[config.mk]
export PLATFORM = ihp-sg13g2
export DESIGN_NAME = shift_receiver
export DESIGN_NICKNAME = d
export VERILOG_FILES = /design/src/rtl/shift_receiver.sv
export SDC_FILE = /design/constraint.sdc
export NUM_CORES = 1
export LEC_CHECK = 0
export BUFFER_PORTS_ARGS = -buffer_cell sg13g2_buf_4
export CAP_MARGIN = 15
export CORE_AREA = 20 20 83 86
export DETAILED_ROUTE_END_ITERATION = 8
export DIE_AREA = 0 0 103 106
export PLACE_DENSITY_LB_ADDON = 0.1
export SYNTH_ARGS = -nofsm -noshare
export SYNTH_HDL_FRONTEND = slang
export SYNTH_SLANG_ARGS = --single-unit
[constraint.sdc]
create_clock -name clock -period 1.2 [get_ports clock]
set_input_delay 0.18 -clock clock [delete_from_list [all_inputs] [get_ports clock]]
set_output_delay 0.18 -clock clock [all_outputs]
set_load 0.1 [all_outputs]
[src/rtl/shift_receiver.sv]
// shift_receiver: serial-to-parallel receiver with selectable bit order,
// a one-word output holding register with valid/ready handshake, and a
// sticky overrun flag for completed words that had nowhere to go.
module shift_receiver #(
  parameter int WIDTH = 8
) (
  input  logic                       clock,
  input  logic                       Reset_b,
  input  logic                       start,
  input  logic                       ShiftLeft,
  input  logic                       serial_in,
  input  logic                       bit_valid,
  input  logic                       out_ready,
  input  logic                       clear_err,
  output logic [WIDTH-1:0]           Q,
  output logic                       out_valid,
  output logic                       busy,
  output logic [$clog2(WIDTH+1)-1:0] bit_count,
  output logic                       overrun
);

  localparam int CW = $clog2(WIDTH+1);
  localparam logic [CW-1:0] LAST_BIT = CW'(WIDTH - 1);

  typedef enum logic {
    IDLE  = 1'b0,
    SHIFT = 1'b1
  } state_t;

  state_t           state_q, state_d;
  logic [WIDTH-1:0] shift_q, shift_d;
  logic [CW-1:0]    count_q, count_d;
  logic             dir_q, dir_d;
  logic [WIDTH-1:0] shifted;
  logic             word_done;
  logic             load_word;

  // Frame control: start (re)opens a frame, valid bits shift in, the
  // WIDTH-th bit closes the frame and hands the assembled word onward.
  always_comb begin
    state_d   = state_q;
    shift_d   = shift_q;
    count_d   = count_q;
    dir_d     = dir_q;
    word_done = 1'b0;
    if (dir_q) begin
      shifted = {shift_q[WIDTH-2:0], serial_in};
    end else begin
      shifted = {serial_in, shift_q[WIDTH-1:1]};
    end
    case (state_q)
      IDLE: begin
        if (start) begin
          shift_d = '0;
          count_d = '0;
          dir_d   = ShiftLeft;
          state_d = SHIFT;
        end
      end
      SHIFT: begin
        if (start) begin
          shift_d = '0;
          count_d = '0;
          dir_d   = ShiftLeft;
        end else if (bit_valid) begin
          shift_d = shifted;
          if (count_q == LAST_BIT) begin
            word_done = 1'b1;
            count_d   = '0;
            state_d   = IDLE;
          end else begin
            count_d = count_q + CW'(1);
          end
        end
      end
      default: state_d = IDLE;
    endcase
  end

  // A finished word may take the holding register only if it is empty or
  // being drained on this very edge.
  assign load_word = word_done && (!out_valid || out_ready);

  // Frame state registers.
  always_ff @(posedge clock or negedge Reset_b) begin
    if (!Reset_b) begin
      state_q <= IDLE;
      shift_q <= '0;
      count_q <= '0;
      dir_q   <= 1'b0;
    end else begin
      state_q <= state_d;
      shift_q <= shift_d;
      count_q <= count_d;
      dir_q   <= dir_d;
    end
  end

  // Output holding register and handshake; a new load keeps valid high.
  always_ff @(posedge clock or negedge Reset_b) begin
    if (!Reset_b) begin
      Q         <= '0;
      out_valid <= 1'b0;
    end else if (load_word) begin
      Q         <= shifted;
      out_valid <= 1'b1;
    end else if (out_valid && out_ready) begin
      out_valid <= 1'b0;
    end
  end

  // Sticky overrun: a dropped word sets it and beats a coincident clear.
  always_ff @(posedge clock or negedge Reset_b) begin
    if (!Reset_b) begin
      overrun <= 1'b0;
    end else if (word_done && out_valid && !out_ready) begin
      overrun <= 1'b1;
    end else if (clear_err) begin
      overrun <= 1'b0;
    end
  end

  assign busy      = (state_q == SHIFT);
  assign bit_count = count_q;

endmodule
==> results.json, run 1 <==
{
  "die_area_um2": 10900,
  "avgSynthCellArea_um2": 20.8,
  "syn_area_um2": 1970,
  "grt_use_total_pct": 4.44,
  "route.vias.total": 757,
  "finalHoldWorstSlack_ns": 0.121,
  "wl_metal2_mm": 1.65,
  "grt_first_pass_wirelength_mm": 5.04,
  "cts_setup_buffers": 0,
  "clock.fmax_mhz": 985,
  "fin_crit_ns": 1.01,
  "wl_mm": 3.17,
  "seq_area_frac_synth_pct": 59.6,
  "cts_root_buf": "buf_2",
  "grt_max_degree": 9,
  "ys_seq_elements": 24,
  "worstPathArrival_ns": 1.11,
  "numCtsBuffers": 5,
  "metal3_length_mm": 1.50,
  "synth.distinct_cells": 21,
  "fin_ws_ns": 0.185,
  "crit_chain": "nand2_2 -> nor4_2 -> buf_1 -> mux2_1",
  "drt_iter0_drc": 33,
  "status": "completed",
  "final_max_slew_viol_count": 0,
  "critPathSlowestCell": "buf_1",
  "synth_cells": 95,
  "drtAntennaViolNets": 0,
  "io_buffers": 22,
  "grt_pass1_vias": 844,
  "crit_required_ns": 1.29,
  "crit_path_max_fanout": 8,
  "pre_cts_slack_ns": 0.131,
  "yosysWarningCount": 1,
  "post_cts_resized": 0,
  "drv_fanout": 0,
  "path_clk_slew_ns": 0.07,
  "min_path_type": "input pin to flip-flop",
  "leakage_uw": 0.0989,
  "grt_antenna_before_repair": 0,
  "core-area_um2": 3770,
  "cts_hold_buf": 0,
  "wl_per_cell_um": 24.4,
  "num_io_pins": 23,
  "worst_slew_pin_slew_ns": 0.220,
  "max_slew_margin_pct": 91.2,
  "period_share_pct": 84.6,
  "cts_tree": "built",
  "skew_ns": 0.00979,
  "insertion_delay_ns": 0.21,
  "drive_above_1_share_pct": 27.7,
  "h-tree-depth": 2,
  "critical_path.top_delay_family": "simple AND/OR/NAND/NOR gates",
  "drcViolationCount": 0,
  "synth_flop_cell": "dfrbpq_1",
  "antenna_cells": 0,
  "initial_core_util_pct": 52.3,
  "crit_path_end_kind": "flip-flop",
  "synth.top_cell.area_share_pct": 59.6,
  "post-dp-hpwl_mm": 2.51,
  "rsz0062_at_grt": "no",
  "yosysTopAreaCell": "dfrbpq_1",
  "synth_most_common_cell": "dfrbpq_1",
  "num-nets-final": 137,
  "hold_violations": 0,
  "place.gp.congestion": 0.510,
  "tapCellCount": 0,
  "clk_path_buf_depth": 2,
  "viasPerCell": 5.82,
  "critPathKind": "flip-flop to flip-flop",
  "clock-sinks": 24,
  "cap_viol_max_count": 0,
  "tns_ns": 0,
  "synth_nets": 103,
  "yosys-top-cells-area": "dfrbpq_1 60%, mux2_1 16%, nor2_1 7.0%",
  "first_pass_iters": 4,
  "setup_viol": 0,
  "crit_buf_inv": 1,
  "p_per_area_nw_per_um2": 637,
  "start_kind": "flip-flop",
  "grt.overflow.total": 0,
  "yosys-top-cells-count": "24 x dfrbpq_1, 19 x nor2_1, 17 x mux2_1",
  "die_y_um": 106,
  "ir_drop_v": 0.00416,
  "row_count": 16,
  "syn_to_final_growth_pct": 22.0,
  "dr_wl_metal4_um": 26,
  "dieWidth_um": 103,
  "fin_util_pct": 63.8,
  "max_stage_delay_ns": 0.23
}
==> path summary, 6_finish.rpt <==
| path | cells after the start | from | slack (ns) | endpoint |
|---|---|---|---|---|
| min in group asynchronous | 1 | Reset_b | 0.17 | bit_count[2] |
| max reg2reg | 4 | bit_count[0] | 0.19 | Q[7] |
| max in group asynchronous | 2 | Reset_b | 0.75 | shift_q[6] |
| max | 4 | bit_count[0] | 0.19 | Q[7] |
| min reg2reg | 2 | bit_count[3] | 0.30 | bit_count[3] |
| min | 2 | start | 0.12 | bit_count[2] |
==> cell usage in the layout, fill, tap and decap left out, types with 3 or more instances in the layout <==
cell type and count:
or3_1 3, mux2_1 17, nand2b_1 3, buf_2 5, nor2_1 19, dfrbpq_1 18, dfrbpq_2 6, buf_4 22
nor3_1 8, buf_1 12
==> routing by layer <==
layer   vias up  part of all wire, %  track usage, %
Metal1      409                    -               -
Metal2      342                   52            10.7
Metal3        6                   47            7.54
Metal4        0                 0.82               0
Metal5        -                    0               0
==> flip-flops by register name (all words and copies together), names as in the netlist <==
name       cells
overrun        1
busy           1
Q              8
out_valid      1
bit_count      4
shift_q        8
dir_q          1
==> cell families (layout without fill, tap and decap cells) <==
family | after synthesis | count (layout) | share of synthesized area [%]
AND/OR/NAND/NOR | 42 | 42 | 19.1
XOR/XNOR | 2 | 2 | 1.47
AO/OA/AOI/OAI | 5 | 5 | 2.48
multiplexers | 17 | 17 | 15.6
flip-flops | 24 | 24 | 59.6
buffers and inverters | 5 | 40 | 1.75
==> power breakdown <==
group | switching, µW | internal [µW] | total [µW]
sequential | 13.6 | 1100 | 1120
combinational | 79.8 | 62.2 | 142
clock | 164 | 111 | 275
==> per-stage QoR <==
| stage | instances | power [µW] | area [µm²] |
|---|---|---|---|
| 5_1_grt | 130 | 1590 | 2410 |
| 6_report | 130 | 1530 | 2410 |
| 3_3_place_gp | 122 | 1280 | 2340 |
| 4_1_cts | 130 | 1540 | 2410 |
| 3_5_place_dp | 122 | 1280 | 2340 |
| 2_1_floorplan | 95 | 1230 | 1980 |
==> final cells by class <==
| cell class | count | area [µm²] |
|---|---|---|
| flip-flops and latches | 24 | 1190 |
| clock buffers | 8 | 67.1 |
| repair buffers | 31 | 385 |
| fillers | 194 | 1370 |
| inverters | 1 | 5.44 |
| multi-input cells | 66 | 764 |
Note: power is estimated with default switching activity, not from simulation.
==> run 2: changes to the inputs <==
ABC_AREA = 1   (was unset)
clock period = 1 ns   (was 1.2 ns; I/O delays follow)
==> results.json, run 2 <==
{
  "synth_compound_area_share_pct": 9.56,
  "wl_mm": 3.05,
  "finalPower_uw": 2140,
  "cts_tree": "built",
  "ys_seq_elements": 24,
  "numCtsBuffers": 5,
  "drt_iter0_drc": 36,
  "grt_use_total_pct": 4.45,
  "drv_fanout": 0,
  "num_io_pins": 23,
  "route.vias.total": 827,
  "yosys-top-cells-count": "31 x nand2_1, 24 x dfrbpq_1, 18 x o21ai_1",
  "insertion_delay_ns": 0.20,
  "finalHoldWorstSlack_ns": 0.0926,
  "rsz0062_at_grt": "no",
  "synth.distinct_cells": 18,
  "die_y_um": 106,
  "leakage_uw": 0.0966,
  "fin_util_pct": 65.1,
  "tapCellCount": 0,
  "synth_most_common_cell": "nand2_1",
  "crit_required_ns": 1.09,
  "tns_ns": 0,
  "wl_metal2_mm": 1.63,
  "stdcell_area_um2": 2460,
  "synthMuxAreaShare_pct": 0.902,
  "status": "completed",
  "h-tree-depth": 2,
  "cts_root_buf": "buf_2",
  "hold_violations": 0,
  "num-nets-final": 168,
  "grt_first_pass_wirelength_mm": 5.28,
  "min_path_type": "input pin to flip-flop",
  "io_buffers": 22,
  "yosysTopAreaCell": "dfrbpq_1",
  "row_count": 16,
  "critPathKind": "flip-flop to flip-flop",
  "dieWidth_um": 103,
  "clock-sinks": 24,
  "grt.overflow.total": 0,
  "worst_slew_pin_slew_ns": 0.159,
  "antenna_cells": 0,
  "metal3_length_mm": 1.38,
  "post-dp-hpwl_mm": 2.53,
  "drcViolationCount": 0,
  "path_clk_slew_ns": 0.07,
  "grt_max_degree": 9,
  "wl_per_cell_um": 18.9,
  "yosys-top-cells-area": "dfrbpq_1 58%, nand2_1 11%, o21ai_1 8.1%",
  "dr_wl_metal4_um": 36,
  "seq_area_frac_synth_pct": 58.4,
  "period_share_pct": 89.2,
  "synth_comb_area_leader": "simple AND/OR/NAND/NOR gates",
  "fillers": 193,
  "ir_drop_v": 0.00852,
  "setup_viol": 0,
  "drive_above_1_share_pct": 30.4,
  "final_max_slew_viol_count": 0,
  "first_pass_iters": 4,
  "avgSynthCellArea_um2": 16.1,
  "rrSetupSlack_ns": 0.11,
  "clock.fmax_mhz": 1120,
  "drtAntennaViolNets": 0,
  "place_area_um2": 2370,
  "grt_antenna_before_repair": 0,
  "initial_core_util_pct": 53.3,
  "skew_ns": 0.00408,
  "core-area_um2": 3770,
  "fin_crit_ns": 0.892,
  "crit_path_end_kind": "flip-flop",
  "syn_area_um2": 2010,
  "cts_hold_buf": 0,
  "max_slew_margin_pct": 93.7,
  "grt_pass1_vias": 915,
  "synth-simple-area-share_pct": 24.5,
  "clk_path_buf_depth": 2,
  "place.gp.congestion": 0.480,
  "synth_flop_cell": "dfrbpq_1",
  "die_area_um2": 10900,
  "cap_viol_max_count": 0,
  "crit_path_max_fanout": 8,
  "synth_xor_area_share_pct": 0,
  "worstPathArrival_ns": 0.99,
  "final_common_cell": "nand2_1",
  "synth.top_cell.area_share_pct": 58.4,
  "syn_to_final_growth_pct": 22.1,
  "p_per_area_nw_per_um2": 871,
  "yosysWarningCount": 1,
  "synth_nets": 133,
  "viasPerCell": 5.14,
  "mostFrequentLayoutCells": "31 x nand2_1, 23 x buf_4, 19 x dfrbpq_1",
  "synth_cells": 125,
  "start_kind": "flip-flop"
}
## run 2: changes by cell type in the layout (fill, tap and decap cells not counted), sizes merged, moves of 2 or more
cell	previous run	this run
nor3	8	1
nand2	3	39
inv	1	15
or3	3	0
buf	39	41
o21ai	2	18
nor2	19	6
nand2b	4	2
mux2	17	1
nand3	1	10
## run 2: where the power goes
part | switching [µW] | total [µW] | internal, µW
clock | 193 | 326 | 133
sequential | 37.7 | 1420 | 1380
combinational | 281 | 396 | 114
total | 512 | 2140 | 1630
## run 2: kinds of logic after synthesis
| family | count (synthesis) |
|---|---|
| and+or+nand+nor | 59 |
| DFF | 24 |
| AOI/OAI and AO/OA | 21 |
| buffers and inverters | 20 |
| muxes | 1 |
## run 2: cell type report
type	instances	area, µm²	area share [%]
Clock buffer	8	67.1	2.73
Inverter	15	83.5	3.40
Multi-Input combinational cell	81	708	28.8
Sequential cell	24	1180	48.2
Timing Repair Buffer	33	414	16.8
## run 2: through the flow
stage          cells  setup WS (ns)
6_report         161          0.108
3_5_place_dp     152         0.0588
5_1_grt          161        0.00180
2_1_floorplan    125       -0.00625
3_3_place_gp     152         0.0881
4_1_cts          160         0.0372
## run 2: layer usage
layer | global-route usage (%) | up-vias | part of all wire [%]
Metal1 | - | 486 | -
Metal2 | 11.1 | 327 | 54
Metal3 | 7.27 | 14 | 45
Metal4 | 0 | 0 | 1.2
Metal5 | 0 | - | 0
## run 2: repair_timing
action | in CTS | in global routing
setup buffers | 0 | 1
resized for setup | 0 | 2
setup endpoints to repair | 0 | 8
## run 2: path summary, 6_finish.rpt
kind,startpoint,to,cells after the start
min in group asynchronous,Reset_b,bit_count[1],1
max in group asynchronous,Reset_b,bit_count[2],2
max,bit_count[0],Q[7],6
min,clear_err,overrun,2
max reg2reg,bit_count[0],Q[7],6
min reg2reg,bit_count[3],bit_count[3],2
## run 2: worst max-delay path, stage by stage (launching register included)
cell and delay, ns:
dfrbpq_2 0.22, nand3_1 0.16, nor2_2 0.09, nand3_1 0.12, buf_4 0.13, nand2_2 0.03
nand2_1 0.04
